[config.mk]
export PLATFORM = asap7
export DESIGN_NAME = dma_request_arbiter
export DESIGN_NICKNAME = d
export VERILOG_FILES = /design/src/rtl/cluster_dma_pkg.sv /design/src/rtl/rr_arbiter.sv /design/src/rtl/dma_request_arbiter.sv
export SDC_FILE = /design/constraint.sdc
export NUM_CORES = 1
export LEC_CHECK = 0
export BUFFER_PORTS_ARGS = -buffer_cell BUFx3_ASAP7_75t_R
export CORE_ASPECT_RATIO = 1.25
export CORE_MARGIN = 1
export CORE_UTILIZATION = 35
export CORNER = BC
export DETAILED_ROUTE_END_ITERATION = 12
export PLACE_DENSITY_LB_ADDON = 0.3
export SYNTH_ARGS = -nofsm -noshare
export SYNTH_HDL_FRONTEND = slang
export SYNTH_SLANG_ARGS = --single-unit
[constraint.sdc]
# times in ps, capacitances in fF
create_clock -name clock -period 287 [get_ports clock]
set_input_delay 14.35 -clock clock [delete_from_list [all_inputs] [get_ports clock]]
set_output_delay 14.35 -clock clock [all_outputs]
set_load 1 [all_outputs]
[src/rtl/cluster_dma_pkg.sv]
// Shared types and sizing for the cluster DMA front end.
// Holds the address-width constants, the action/state enums and the issued-request descriptor.
package cluster_dma_pkg;

    localparam int SIZE        = 4;
    localparam int PROCSIZE    = 4;
    localparam int WORD_SIZE   = 8;
    localparam int PAGE_SIZE   = 2;
    localparam int PAGES_COUNT = SIZE - PAGE_SIZE;
    localparam int PROC_CNT    = 4;
    localparam int PROC_IDX_W  = $clog2(PROC_CNT);

    typedef enum logic {
        READ  = 1'b0,
        WRITE = 1'b1
    } dma_action_t;

    typedef enum logic [1:0] {
        IDLE  = 2'd0,
        ISSUE = 2'd1,
        BUSY  = 2'd2
    } arb_state_t;

    typedef struct packed {
        logic [PROC_IDX_W-1:0] proc;
        dma_action_t           action;
        logic [SIZE-1:0]       ptr;
        logic [PROCSIZE-1:0]   copy_start;
        logic [PROCSIZE-1:0]   copy_length;
    } dma_req_t;

    // Successor index that wraps for any processor count, not just powers of two.
    function automatic int wrap_inc(input int idx, input int n);
        return (idx + 1) % n;
    endfunction

endpackage

[src/rtl/rr_arbiter.sv]
// Combinational round-robin pick: first set bit of pending at or after base, wrapping.
// Scanned from the farthest offset down so the nearest pending index is the one left standing.
module rr_arbiter #(
    parameter int  N  = 4,
    localparam int IW = (N > 1) ? $clog2(N) : 1
) (
    input  logic [N-1:0]  pending,
    input  logic [IW-1:0] base,
    output logic [IW-1:0] grant_idx,
    output logic          grant_valid
);

    logic [IW-1:0] cand;

    always_comb begin
        grant_idx   = '0;
        grant_valid = 1'b0;
        cand        = '0;
        for (int i = N - 1; i >= 0; i--) begin
            cand = IW'((int'(base) + i) % N);
            if (pending[cand]) begin
                grant_idx   = cand;
                grant_valid = 1'b1;
            end
        end
    end

endmodule

[src/rtl/dma_request_arbiter.sv]
// DMA front end: turns per-processor request toggles into latched descriptors, issues them
// round-robin over valid/ready, then reports completion by toggling ack and returning a page pointer.
module dma_request_arbiter #(
    parameter int  PROC_CNT    = 4,
    parameter int  SIZE        = cluster_dma_pkg::SIZE,
    parameter int  PROCSIZE    = cluster_dma_pkg::PROCSIZE,
    parameter int  PAGES_COUNT = cluster_dma_pkg::PAGES_COUNT,
    localparam int IDX_W       = $clog2(PROC_CNT)
) (
    input  logic                                 clock,
    input  logic                                 reset_n,
    input  logic [PROC_CNT-1:0]                  trigger,
    input  logic [PROC_CNT-1:0]                  action,
    input  logic [PROC_CNT-1:0][SIZE-1:0]        ptr,
    input  logic [PROC_CNT-1:0][PROCSIZE-1:0]    copy_start,
    input  logic [PROC_CNT-1:0][PROCSIZE-1:0]    copy_length,
    output logic [PROC_CNT-1:0]                  ack,
    output logic [PROC_CNT-1:0][PAGES_COUNT-1:0] ptr_out,
    output logic [PROC_CNT-1:0]                  overflow,
    output logic                                 req_valid,
    input  logic                                 req_ready,
    output logic [IDX_W-1:0]                     req_proc,
    output logic                                 req_action,
    output logic [SIZE-1:0]                      req_ptr,
    output logic [PROCSIZE-1:0]                  req_copy_start,
    output logic [PROCSIZE-1:0]                  req_copy_length,
    input  logic                                 dma_done,
    input  logic [PAGES_COUNT-1:0]               dma_done_ptr
);

    import cluster_dma_pkg::dma_action_t;
    import cluster_dma_pkg::WRITE;
    import cluster_dma_pkg::arb_state_t;
    import cluster_dma_pkg::IDLE;
    import cluster_dma_pkg::ISSUE;
    import cluster_dma_pkg::BUSY;
    import cluster_dma_pkg::wrap_inc;

    arb_state_t state;
    arb_state_t state_next;

    logic [PROC_CNT-1:0]               last_trigger;
    logic [PROC_CNT-1:0]               toggled;
    logic [PROC_CNT-1:0]               pending;
    logic [PROC_CNT-1:0]               complete;
    logic [PROC_CNT-1:0]               slot_action;
    logic [PROC_CNT-1:0][SIZE-1:0]     slot_ptr;
    logic [PROC_CNT-1:0][PROCSIZE-1:0] slot_start;
    logic [PROC_CNT-1:0][PROCSIZE-1:0] slot_len;

    logic [IDX_W-1:0] rr_next;
    logic [IDX_W-1:0] rr_next_d;
    logic [IDX_W-1:0] grant_idx;
    logic             grant_valid;
    logic             load_req;
    logic             req_valid_d;
    logic             store_ptr;

    assign toggled = trigger ^ last_trigger;

    rr_arbiter #(
        .N (PROC_CNT)
    ) u_rr_arbiter (
        .pending     (pending),
        .base        (rr_next),
        .grant_idx   (grant_idx),
        .grant_valid (grant_valid)
    );

    // A slot completing on this edge counts as free, so a toggle landing with the done pulse is kept.
    always_ff @(posedge clock or negedge reset_n) begin
        if (!reset_n) begin
            last_trigger <= '0;
            pending      <= '0;
            ack          <= '0;
            overflow     <= '0;
            slot_action  <= '0;
            slot_ptr     <= '0;
            slot_start   <= '0;
            slot_len     <= '0;
        end else begin
            for (int p = 0; p < PROC_CNT; p++) begin
                if (complete[p]) begin
                    pending[p] <= 1'b0;
                    ack[p]     <= ~ack[p];
                end
                if (toggled[p]) begin
                    last_trigger[p] <= trigger[p];
                    if (!pending[p] || complete[p]) begin
                        pending[p]     <= 1'b1;
                        slot_action[p] <= action[p];
                        slot_ptr[p]    <= ptr[p];
                        slot_start[p]  <= copy_start[p];
                        slot_len[p]    <= copy_length[p];
                    end else begin
                        overflow[p] <= 1'b1;
                    end
                end
            end
        end
    end

    always_ff @(posedge clock or negedge reset_n) begin
        if (!reset_n) begin
            state <= IDLE;
        end else begin
            state <= state_next;
        end
    end

    // Zero-length requests complete straight from IDLE and still move the round-robin pointer on.
    always_comb begin
        state_next  = state;
        req_valid_d = req_valid;
        rr_next_d   = rr_next;
        load_req    = 1'b0;
        store_ptr   = 1'b0;
        complete    = '0;
        unique case (state)
            IDLE: begin
                if (grant_valid) begin
                    if (slot_len[grant_idx] == '0) begin
                        complete[grant_idx] = 1'b1;
                        rr_next_d           = IDX_W'(wrap_inc(32'(grant_idx), PROC_CNT));
                    end else begin
                        load_req    = 1'b1;
                        req_valid_d = 1'b1;
                        state_next  = ISSUE;
                    end
                end
            end
            ISSUE: begin
                if (req_ready) begin
                    req_valid_d = 1'b0;
                    state_next  = BUSY;
                end
            end
            BUSY: begin
                if (dma_done) begin
                    complete[req_proc] = 1'b1;
                    store_ptr          = (dma_action_t'(req_action) == WRITE);
                    rr_next_d          = IDX_W'(wrap_inc(32'(req_proc), PROC_CNT));
                    state_next         = IDLE;
                end
            end
            default: begin
                state_next  = IDLE;
                req_valid_d = 1'b0;
            end
        endcase
    end

    // Downstream descriptor is loaded once per grant and held untouched until the handshake.
    always_ff @(posedge clock or negedge reset_n) begin
        if (!reset_n) begin
            rr_next         <= '0;
            req_valid       <= 1'b0;
            req_proc        <= '0;
            req_action      <= 1'b0;
            req_ptr         <= '0;
            req_copy_start  <= '0;
            req_copy_length <= '0;
            ptr_out         <= '0;
        end else begin
            rr_next   <= rr_next_d;
            req_valid <= req_valid_d;
            if (load_req) begin
                req_proc        <= grant_idx;
                req_action      <= slot_action[grant_idx];
                req_ptr         <= slot_ptr[grant_idx];
                req_copy_start  <= slot_start[grant_idx];
                req_copy_length <= slot_len[grant_idx];
            end
            if (store_ptr) begin
                ptr_out[req_proc] <= dma_done_ptr;
            end
        end
    end

endmodule

Word-level counts from Yosys, hierarchy flattened
Index checks and enable logic that the tools add are counted.
{ "totals": {"inputBits": 62, "elab_cells": 160, "ff_bits": 96} }
{ "op_classes": {"magnitude_cmp": 8, "n_bitwise": 10, "reduce_logical": 24, "add_sub_neg": 5, "n_mux": 65, "eq_ne": 7} }
{ "op_table": {"columns": ["cell", "n"], "rows": [
  ["two-way mux 1 bit", 31],
  ["binary-select mux 4 bit (select 2 bit)", 3],
  ["two-way mux 2 bit", 12],
  ["two-way mux 4 bit", 6],
  ["< comparator 2 x 3 -> 1 bit, second input constant", 6],
  ["AND reduction 2 bit", 8],
  ["AND reduction 4 bit", 3],
  ["binary-select mux 1 bit (select 2 bit)", 5],
  ["inequality test 2 bit, second input constant", 5],
  ["NOT 1 bit", 9],
  ["bitwise mux 8 bit", 1],
  ["one-hot mux 4 bit (2 select lines)", 1],
  ["adder 2 x 1 -> 2 bit, second input constant", 3],
  ["one-hot mux 2 bit (3 select lines)", 1],
  ["adder 2 bit, second input constant", 2],
  ["demux 1 bit (select 2 bit)", 2],
  ["demux 2 bit (select 2 bit)", 1],
  ["greater-or-equal comparator 2 x 1 -> 1 bit, second input constant", 2],
  ["zero test 1 bit", 4],
  ["zero test 4 bit", 1],
  ["logical OR 1 bit", 4],
  ["one-hot mux 2 bit (2 select lines)", 1],
  ["XOR 4 bit", 1],
  ["one-hot mux 1 bit (3 select lines)", 1],
  ["5 further kinds", 6]
]} }

Logic depth before layout (Yosys ltp)
Gate-level depths: netlist of the first run.
{ "logic_depth": {"depth_word": 17, "ltp_mapped": 11, "mapped_depth_nobuf": 8} }

Hierarchy
A second synthesis of the first run with hierarchy kept.
{ "hier_totals": {"cells_unflattened": 526, "hier_area_um2": 73.352} }
{ "by_module_without_submodules": {"columns": ["mod", "area_each_um2", "instances", "seq_area_each_um2", "cells_per_inst"], "rows": [
  ["dma_request_arbiter", 72.084, 1, 36.392, 512],
  ["rr_arbiter", 1.268, 1, 0.000, 14]
]} }

Least setup slack after synthesis of the first run
Ideal clock, no wire load.
{ "synth_timing": {"kind": "register -> register", "startpoint": "reg pending[0]", "endpoint": "reg slot_len[4] in the netlist's numbering", "required_ps": 272.4, "t_arrival_ps": 282.7, "stages_incl_launch_ff": 12, "setup_time_ps": 14.6, "path_slack_ps": -10.3, "cell_sequence": "DFFASRHQNx1 INVx3 AO32x2 BUFx6f OR3x1 OA21x2 OA31x2 OR4x1 BUFx6f OAI21x1 BUFx3 AO21x2"} }
{ "synth_between": {"elab_chain_len": 15, "word_cells_on_any_way": 29, "classes_between": "order compare: 2; mux: 23; reduce/logical: 4"} }
{ "synth_lines": {"columns": ["item", "line", "text"], "rows": [
  ["start: declaration", "dma_request_arbiter.sv:44", "logic [PROC_CNT-1:0] pending;"],
  ["start signal: assignment", "dma_request_arbiter.sv:74", "pending <= '0;"],
  ["start signal: indexed assignment", "dma_request_arbiter.sv:84", "pending[p] <= 1'b0;"],
  ["start signal: indexed assignment", "dma_request_arbiter.sv:90", "pending[p] <= 1'b1;"],
  ["binary-select mux 1 bit (select 2 bit)", "rr_arbiter.sv:21", "if (pending[cand]) begin"],
  ["two-way mux 1 bit (not written as such)", "rr_arbiter.sv:21", null],
  ["two-way mux 2 bit (4 in a row)", "rr_arbiter.sv:21", null],
  ["< comparator 2 x 3 -> 1 bit (not written as such) or greater-or-equal comparator 2 x 1 -> 1 bit (tied branches)", "dma_request_arbiter.sv:123", "complete[grant_idx] = 1'b1;"],
  ["logical AND 1 bit (not written as such)", "dma_request_arbiter.sv:123", null],
  ["two-way mux 1 bit (not written as such)", "dma_request_arbiter.sv:123", null],
  ["demux 1 bit (select 2 bit)", "dma_request_arbiter.sv:123", null],
  ["two-way mux 4 bit", "dma_request_arbiter.sv:122", "if (slot_len[grant_idx] == '0) begin"],
  ["two-way mux 4 bit (*)", "dma_request_arbiter.sv:121", "if (grant_valid) begin"],
  ["one-hot mux 4 bit (2 select lines) (*)", "dma_request_arbiter.sv:119", "unique case (state)"],
  ["logical OR 1 bit (*)", "dma_request_arbiter.sv:89", "if (!pending[p] || complete[p]) begin"],
  ["AND reduction 2 bit (no line) (*)", null, null],
  ["end signal: indexed assignment", "dma_request_arbiter.sv:94", "slot_len[p] <= copy_length[p];"],
  ["end: declaration", "dma_request_arbiter.sv:49", "logic [PROC_CNT-1:0][PROCSIZE-1:0] slot_len;"]
]} }
Every way passes the cells marked *; elsewhere a longest branch is shown, timed or not. The select of a mux whose other input is x is not followed.
A chain may end at the register's enable or synchronous reset.

Worst setup path in the final report of the first run
{ "layout_timing": {"startpoint": "reg rr_next[1]", "endpoint": "reg slot_len[13] in the netlist's numbering"} }
{ "layout_between": {"elab_chain_len": 16, "word_cells_on_any_way": 32, "classes_between": "add/sub: 3; order compare: 2; mux: 23; reduce/logical: 4"} }
{ "layout_lines": {"columns": ["item", "line", "text"], "rows": [
  ["start: declaration", "dma_request_arbiter.sv:51", "logic [IDX_W-1:0] rr_next;"],
  ["start signal: assignment", "dma_request_arbiter.sv:165", "rr_next <= rr_next_d;"],
  ["adder 2 bit", "rr_arbiter.sv:20", "cand = IW'((int'(base) + i) % N);"],
  ["binary-select mux 1 bit (select 2 bit)", "rr_arbiter.sv:21", null],
  ["two-way mux 1 bit (not written as such)", "rr_arbiter.sv:21", null],
  ["two-way mux 2 bit (4 in a row)", "rr_arbiter.sv:21", null],
  ["< comparator 2 x 3 -> 1 bit (not written as such) or greater-or-equal comparator 2 x 1 -> 1 bit (tied branches)", "dma_request_arbiter.sv:123", null],
  ["logical AND 1 bit (not written as such)", "dma_request_arbiter.sv:123", null],
  ["two-way mux 1 bit (not written as such)", "dma_request_arbiter.sv:123", null],
  ["demux 1 bit (select 2 bit)", "dma_request_arbiter.sv:123", null],
  ["two-way mux 4 bit", "dma_request_arbiter.sv:122", null],
  ["two-way mux 4 bit (*)", "dma_request_arbiter.sv:121", null],
  ["one-hot mux 4 bit (2 select lines) (*)", "dma_request_arbiter.sv:119", null],
  ["logical OR 1 bit (*)", "dma_request_arbiter.sv:89", null],
  ["AND reduction 2 bit (no line) (*)", null, null]
]} }
Marks and branches as above.

==> impl_metrics.json, run 1 <==
{
  "port_buffers": 93,
  "grt_pass1_wl_mm": 3.21,
  "netlist_area_sq_um": 83.1,
  "via_count": 6804,
  "antennaDiodeCount": 0,
  "dp_hpwl_mm": 1.42,
  "critPathSlowestCell": "DFFASRHQNx1",
  "cp_num_cells": 10,
  "worstPathRequired_ps": 325,
  "final_hold_viol_count": 0,
  "worst_pin_slew_ps": 136,
  "synth.distinct_cells": 38,
  "outcome": "finished, violations left",
  "crit_fanout": 11,
  "failed_checks": "setup timing",
  "dr.first_iter.drc_count": 203,
  "grt_max_degree": 64,
  "drt_wl_total_mm": 2.00,
  "whs_path_depth": 4,
  "nets": 1005,
  "cp-start-kind": "register",
  "rsz0062_at_grt": "yes",
  "fin_ws_ps": -5.45,
  "drc": 0,
  "place_congestion": 0.564,
  "htree_levels": 3,
  "syn-instance-count": 592,
  "die_area_sq_um": 303,
  "drt_first_pass_iters": 4,
  "drive_above_1_share": 0.495,
  "powerDensity_mw_per_mm2": 33300,
  "critical_path_class": "reg -> reg",
  "cp_slowest_stage_delay_ps": 54,
  "synth_seq_cells": 96,
  "clk_latency_ps": 52,
  "syn_to_final_growth_pct": 36.1,
  "layout_commonest_cell": "BUFx2",
  "fillers": 1263,
  "path_clk_slew_ps": 23,
  "num_rows": 63,
  "period_needed_ps": 292,
  "cts_buffers": 9,
  "grt_pass1_vias": 6497,
  "critPathBufInv": 2,
  "timing.setup.tns_ps": -126,
  "track_usage": 0.0825,
  "p_leak_nw": 59.0,
  "yosysSeqAreaShare": 0.438,
  "die_h_um": 19.2,
  "ys_warn_count": 1,
  "cts_buffer_depth": 2,
  "clock_skew_ps": 4.40,
  "cts_root_buffer": "BUFx4",
  "clock.fmax_ghz": 3.42,
  "grt_overflow_total": 0,
  "max_slew_margin": 0.575,
  "crit_arrival_ps": 330,
  "die_w_um": 15.8,
  "clock_sinks": 96,
  "vias_per_cell": 6.34,
  "finalMaxSlewViolations": 0,
  "min_path_type": "in -> reg",
  "cp_cell_sequence": "AND2x2 > AO32x2 > OR3x1 > AO221x1 > OA31x2 > OR4x1 > BUFx3 > OAI21x1 > BUFx6f > AO21x2",
  "endpoint_kind": "register",
  "ant_nets": 0,
  "dr_wl_m3_mm": 1.05,
  "ir_drop_mv": 9.41,
  "cts_tree": "built",
  "route.m4.wl_um": 134,
  "placed_area_sq_um": 100,
  "maxCapViolations": 0,
  "wl_m2_um": 757,
  "finalPower_mw": 3.77,
  "final_area_sq_um": 113,
  "syn_avg_cell_area_sq_um": 0.140,
  "mostFrequentLayoutCells": "BUFx2 (146), BUFx3 (122), DFFASRHQNx1 (96), TIEHIx1 (96), INVx1 (94)",
  "period_share": 1.02,
  "rr_worst_depth": 10,
  "post_drt_wl_per_cell_um": 1.87,
  "core_sq_um": 233,
  "initial_utilization": 0.356,
  "crit_family": "compound AO/OA/AOI/OAI gates",
  "num_io_pins": 94,
  "setup_viol": 48
}
## layer usage
layer / global-route usage / vias to the layer above / part of all wire
M1: - / 2647 / -
M2: 0.184 / 3761 / 0.38
M5: 0.0211 / 0 / 0.030
M7: 0 / - / 0
M3: 0.178 / 336 / 0.53
M6: 0 / 0 / 0
M4: 0.0173 / 60 / 0.067
## power by group
part / switching [mW] / internal [mW] / leakage [nW]
registers: 0.151 / 0.791 / 11.2
logic: 1.17 / 1.37 / 46.7
clock network: 0.191 / 0.0930 / 1.17
## worst register-to-register path, stage delays in order (launching register included)
cell         delay [ps]
DFFASRHQNx1          54
AND2x2               23
AO32x2               35
OR3x1                25
AO221x1              23
OA31x2               20
OR4x1                28
BUFx3                21
OAI21x1              15
BUFx6f               19
AO21x2               17
## flip-flops by register name, indices dropped and copies added (netlist names)
name             count
req_copy_length      4
req_action           1
req_ptr              4
req_proc             2
ack                  4
overflow             4
req_copy_start       4
last_trigger         4
req_valid            1
slot_start          16
slot_ptr            16
state                2
slot_action          4
pending              4
slot_len            16
rr_next              2
ptr_out              8
## Yosys cell counts (all sizes together)
master     instances  share of area
DFFASRHQN         96           0.44
INV               95          0.050
AO21              56          0.063
AND2              47          0.049
OA21              42          0.052
BUF               41          0.040
AND3              37          0.039
OA211             28          0.039
AO221             23          0.041
NAND2             16          0.017
OR3               16          0.017
OAI21             15          0.021
AO22              14          0.022
AOI211            13          0.027
AOI21             10          0.014
XNOR2             10          0.020
NOR2               6         0.0077
OR4                5         0.0061
AND4               4         0.0049
XOR2               4         0.0077
OR2                3         0.0032
AO31               2         0.0056
AO32               2         0.0030
OA33               2         0.0035
AOI221             1         0.0025
AOI22              1         0.0018
OA22               1         0.0018
OA31               1         0.0026
TIEHI              1        0.00053
## cell type report
cell class,count,area [sq um],share of cell area
clock inverter,7,0.642,0.00567
sequential,96,36.4,0.322
timing repair buffer,285,23.7,0.210
clock buffer,9,0.919,0.00812
tie,96,4.20,0.0371
tap,126,3.67,0.0325
inverter,95,4.18,0.0370
multi-input combinational,360,39.4,0.348
## per-stage QoR
stage	util	setup slack, ps	hold WS [ps]	cells
6_report	0.485	-5.45	2.08	1074
3_5_place_dp	0.429	0.768	17.1	906
5_1_grt	0.485	-11.7	0.246	1074
3_3_place_gp	0.429	-0.685	17.1	906
2_1_floorplan	-	-3.66	-2.55	687
4_1_cts	0.481	-2.24	1.95	1068
## logic make-up after synthesis
group / count (synthesis) / share of synthesized area
XOR/XNOR: 14 / 0.0274
AND/OR/NAND/NOR: 134 / 0.144
flip-flops: 96 / 0.438
other: 1 / 0.000526
buffers and inverters: 136 / 0.0907
AO/OA/AOI/OAI: 211 / 0.299
## worst paths after layout
kind,startpoint,endpoint,slack (ps)
worst max register to register,rr_next[1],slot_len[13],-5
worst min register to register,overflow[2],overflow[2],37
worst min-delay path,dma_done_ptr[1],ptr_out[5],2
max in group asynchronous,reset_n,slot_len[5],228
min in group asynchronous,reset_n,req_copy_start[2],10
worst max-delay path,rr_next[1],slot_len[13],-5
## timing repair
item,in CTS,in global routing
setup buffers,1,4
setup endpoints to repair,37,77
hold endpoints to repair,106,3
hold buffers,145,1
resized for setup,2,8
cloned,0,1
pin swaps,3,8
Power figures use the tool's default switching activity.
==> inputs of run 2 (changes only) <==
- ABC_AREA: not set -> 1
==> impl_metrics.json, run 2 <==
{
  "outcome": "finished, violations left",
  "failed_checks": "setup timing",
  "synth_top_cell_area_share": 0.422,
  "preCtsSetupSlack_ps": -61.4,
  "num_rows": 64,
  "cp_slowest_stage_delay_ps": 54,
  "clk_latency_ps": 51,
  "yosysTopAreaCell": "DFFASRHQNx1",
  "crit_arrival_ps": 388,
  "grt_overflow_total": 0,
  "nets": 1146,
  "track_usage": 0.0814,
  "dr_wl_m3_mm": 1.06,
  "yosysSeqAreaShare": 0.422,
  "die_area_sq_um": 313,
  "async_reset_ff_frac": 1.00,
  "crit_top_cell": "OAI21x1",
  "synth.distinct_cells": 32,
  "place_congestion": 0.560,
  "drt_wl_total_mm": 2.01,
  "grt_pass1_vias": 6708,
  "endpoint_kind": "register",
  "port_buffers": 93,
  "vias_per_cell": 5.55,
  "fin_ws_ps": -64.6,
  "reg_top3": "slot_len x16, slot_ptr x16, slot_start x16",
  "crit_family": "simple AND/OR/NAND/NOR gates",
  "cp_cell_sequence": "BUFx6f > XNOR2x1 > NOR2x1 > NOR2x1 > AOI21x1 > NAND2x2 > BUFx3 > AOI21x1 > OAI21x1 > NAND2x1 > NOR2x2 > NAND3x2 > OAI21x1 > OAI21x1 > BUFx6f > NAND2x1 > NAND2x2",
  "fillers": 1309,
  "drive_above_1_share": 0.452,
  "critPathSlowestCell": "DFFASRHQNx1",
  "synth_common_cells": "NAND2x1 (133), INVx1 (111), DFFASRHQNx1 (96), OAI21x1 (58), NAND2x2 (45)",
  "finalMaxSlewViolations": 0,
  "max_slew_margin": 0.443,
  "worstPathRequired_ps": 323,
  "num_io_pins": 94,
  "syn_avg_cell_area_sq_um": 0.138,
  "period_share": 1.23,
  "post_drt_wl_per_cell_um": 1.65,
  "synth_seq_cells": 96,
  "grt_max_degree": 44,
  "clock.fmax_ghz": 2.84,
  "via_count": 6760,
  "rsz0062_at_grt": "yes",
  "ys_warn_count": 1,
  "maxCapViolations": 0,
  "layout_commonest_cell": "BUFx2",
  "mostFrequentLayoutCells": "BUFx2 (183), BUFx3 (166), NAND2x1 (118)",
  "synth_ff_type": "DFFASRHQNx1",
  "netlist_top_cells_area": "DFFASRHQNx1 (42%), NAND2x1 (13%), OAI21x1 (7.8%)",
  "cts_buffers": 9,
  "syn-instance-count": 625,
  "cts_root_buffer": "BUFx4",
  "crit_fanout": 9,
  "route.m4.wl_um": 126,
  "grt_pass1_wl_mm": 3.26,
  "setup_viol": 83,
  "ant_nets": 0,
  "cts_tree": "built",
  "final_hold_viol_count": 0,
  "yosysMostFrequentCell": "NAND2x1",
  "dp_hpwl_mm": 1.48,
  "wl_m2_um": 759,
  "dr.first_iter.drc_count": 65,
  "worst_pin_slew_ps": 178,
  "cp-start-kind": "register",
  "min_path_type": "in -> reg",
  "initial_utilization": 0.357,
  "drc": 0,
  "drt_first_pass_iters": 4,
  "path_clk_slew_ps": 24,
  "critPathBufInv": 3,
  "die_h_um": 19.5,
  "top_layer": "M5",
  "antennaDiodeCount": 0,
  "critical_path_class": "reg -> reg",
  "cts_buffer_depth": 2,
  "clock_sinks": 96,
  "core_sq_um": 242,
  "period_needed_ps": 352,
  "syn_to_final_growth_pct": 47.3,
  "netlist_area_sq_um": 86.2,
  "clock_skew_ps": 4.56,
  "htree_levels": 3,
  "die_w_um": 16.0
}
[run 2: changes by cell type in the layout (fill, tap and decap cells not counted), sizes merged, moves of 34 or more]
cell   change
AND2      -43
OAI21     +43
OA21      -35
NOR2      +40
AND3      -34
NAND2    +162
AO21      -34
BUF       +93
[run 2: kinds of logic after synthesis]
kind of cell | after synthesis | synth area share
other | 1 | 0.000507
flip-flops | 96 | 0.422
buffers and inverters | 138 | 0.0888
XOR/XNOR | 11 | 0.0206
AND/OR/NAND/NOR | 240 | 0.284
AO/OA/AOI/OAI | 139 | 0.184
[run 2: final timing paths]
path                       slack, ps     endpoint  cells after the start         from
max in group asynchronous        206  slot_ptr[5]                      5      reset_n
min                                6     state[0]                      5    req_ready
min in group asynchronous         13  slot_ptr[7]                      5      reset_n
max                              -65  slot_len[6]                     17   rr_next[0]
min reg2reg                       38  slot_ptr[2]                      1  slot_ptr[2]
max reg2reg                      -65  slot_len[6]                     17   rr_next[0]
[run 2: worst min-delay path, delay by kind of cell]
kind / cells / cell delay (ps)
AO/OA/AOI/OAI: 1 / 15
buffers and inverters: 4 / 41
[run 2: per-layer routing]
| layer | vias up | global-route usage |
|---|---|---|
| M7 | - | 0 |
| M3 | 280 | 0.176 |
| M1 | 2742 | - |
| M4 | 58 | 0.0176 |
| M2 | 3680 | 0.176 |
| M5 | 0 | 0.0243 |
| M6 | 0 | 0 |
[run 2: area by class of cell]
cell class | instances | area (sq um) | area share
Inverter | 115 | 5.15 | 0.0405
Tie cell | 96 | 4.20 | 0.0331
Clock buffer | 11 | 1.33 | 0.0105
Sequential cell | 96 | 36.4 | 0.287
Multi-Input combinational cell | 390 | 43.3 | 0.341
Clock inverter | 5 | 0.948 | 0.00747
Timing Repair Buffer | 376 | 31.9 | 0.251
Tap cell | 128 | 3.73 | 0.0294
[run 2: what timing repair did]
action,4_1_cts,5_1_grt
endpoints found under the setup margin,83,83
cloned,2,1
setup buffers,11,5
hold buffers,183,0
gates resized for setup,20,17
endpoints found under the hold margin,122,0
pin swaps,27,35
[run 2: stage by stage]
step | area, sq um | hold WS (ps) | cells | TNS, ps | utilization
after detailed placement | 108 | 15.7 | 999 | -3905 | 0.447
after CTS | 126 | 3.47 | 1211 | -4113 | 0.520
after global routing | 127 | 3.25 | 1217 | -5440 | 0.525
after global placement | 108 | 15.8 | 999 | -3663 | 0.447
after floorplan | 90.7 | -2.55 | 720 | -3639 | -
final | 127 | 5.90 | 1217 | -4433 | 0.525
Power of run 2 is left out: the tool's default activity adds up to more than one toggle a clock period on the data nets, which glitch-free logic cannot reach.
==> inputs of run 3 (changes only) <==
- CORE_ASPECT_RATIO: 1.25 -> not set
- SKIP_LAST_GASP: not set -> 1
==> impl_metrics.json, run 3 (synthesis gave the netlist of run 2 again) <==
{
  "min_to": "state[0]",
  "path_clk_slew_ps": 21,
  "initial_utilization": 0.358,
  "period_needed_ps": 342,
  "rr_worst_depth": 18,
  "critical_path_class": "reg -> reg",
  "drive_above_1_share": 0.421,
  "endpoint_kind": "register",
  "clock.fmax_ghz": 2.92,
  "worstPathRequired_ps": 324,
  "nets": 1122,
  "place_congestion": 0.566,
  "die_h_um": 17.7,
  "timing.setup.tns_ps": -3895,
  "cp-start-kind": "register",
  "crit_fanout": 10,
  "grt_max_degree": 46,
  "reg_top3": "slot_len x16, slot_ptr x16, slot_start x16",
  "outcome": "finished, violations left",
  "fin_ws_ps": -55.4,
  "vias_per_cell": 5.69,
  "rsz0062_at_grt": "yes",
  "layout_commonest_cell": "BUFx2",
  "setup_viol": 83,
  "cts_setup_buffers": 0,
  "clk_latency_ps": 52,
  "grt_pass1_vias": 6695,
  "cts_root_buffer": "BUFx4",
  "dr.first_iter.drc_count": 101,
  "port_buffers": 93,
  "track_usage": 0.0785,
  "clock_skew_ps": 4.85,
  "antennaDiodeCount": 0,
  "drc": 0,
  "die_w_um": 17.7,
  "ant_nets": 0,
  "num_io_pins": 94,
  "maxCapViolations": 0,
  "whs_path_depth": 5,
  "fillers": 1270,
  "worst_pin_slew_ps": 179,
  "max_slew_margin": 0.440,
  "dp_hpwl_mm": 1.49,
  "failed_checks": "setup timing",
  "htree_levels": 3,
  "min_from": "req_ready",
  "grt_overflow_total": 0,
  "post_drt_wl_per_cell_um": 1.65,
  "rr_endpoint": "slot_len[2]",
  "final_hold_viol_count": 0,
  "min_path_type": "in -> reg",
  "num_rows": 57,
  "mostFrequentLayoutCells": "BUFx2 (183), BUFx3 (151), NAND2x1 (133)",
  "period_share": 1.19,
  "rrSetupSlack_ps": -55,
  "syn_to_final_growth_pct": 42.3,
  "crit_arrival_ps": 380,
  "drt_wl_total_mm": 1.95,
  "via_count": 6707,
  "clock_sinks": 96,
  "drt_first_pass_iters": 3,
  "die_area_sq_um": 313,
  "cts_buffers": 9,
  "finalMaxSlewViolations": 0,
  "core_sq_um": 241,
  "r2r-start": "rr_next[0]",
  "grt_pass1_wl_mm": 3.19,
  "cts_tree": "built",
  "cts_buffer_depth": 2
}
run 3: worst max-delay path by stage:
stage          startpoint     endpoint
2_1_floorplan  rr_next[0]  slot_len[4]
3_3_place_gp   rr_next[0]  slot_ptr[2]
3_5_place_dp   rr_next[0]  slot_ptr[2]
4_1_cts        rr_next[0]  slot_len[2]
5_1_grt        rr_next[0]  slot_len[2]
6_report       rr_next[0]  slot_len[2]
run 3: repair_timing:
action	in CTS	in global routing
hold buffers	182	0
endpoints found under the setup margin	83	83
cloned	0	0
pin swaps	2	0
gates resized for setup	5	0
endpoints found under the hold margin	120	0
run 3: area by class of cell:
type / instances / area (sq um) / share of cell area
tie: 96 / 4.20 / 0.0342
timing repair buffer: 352 / 29.2 / 0.238
tap: 114 / 3.32 / 0.0271
inverter: 115 / 5.12 / 0.0417
clock inverter: 4 / 0.816 / 0.00666
clock buffer: 12 / 1.40 / 0.0114
multi-input combinational: 390 / 42.2 / 0.344
sequential: 96 / 36.4 / 0.297
run 3: metal layers:
layer  global-route usage  up-vias  wire (um)
M2                  0.174     3641        750
M4                 0.0181       65        145
M1                      -     2694          -
M6                      0        0          0
M5                 0.0256        0         72
M3                  0.164      307        979
M7                      0        -          0
run 3: stage by stage:
stage,hold WS [ps],std cells,worst slack (ps),area (sq um),utilization
2_1_floorplan,-2.55,720,-57.3,90.7,-
3_3_place_gp,15.9,981,-54.0,107,0.444
6_report,5.69,1179,-55.4,123,0.509
5_1_grt,4.56,1179,-67.1,123,0.509
4_1_cts,4.12,1179,-52.1,123,0.509
3_5_place_dp,15.9,981,-56.3,107,0.444
run 3: worst max-delay path, stage by stage, from the launching register on:
cell and delay, ps:
DFFASRHQNx1 53, BUFx6f 23, XOR2x2 30, NOR2x1 11, NOR2x1 9, AOI21x1 14, BUFx6f 18, NAND2x2 19
AOI21x1 12, OAI21x1 13, NAND2x1 11, NOR2x2 14, NAND2x2 9, OAI21x1 16, NOR2x2 13, NOR2x2 14
BUFx6f 21, NAND2x2 8, OAI21x1 6
Power of run 3 is left out for the same reason.
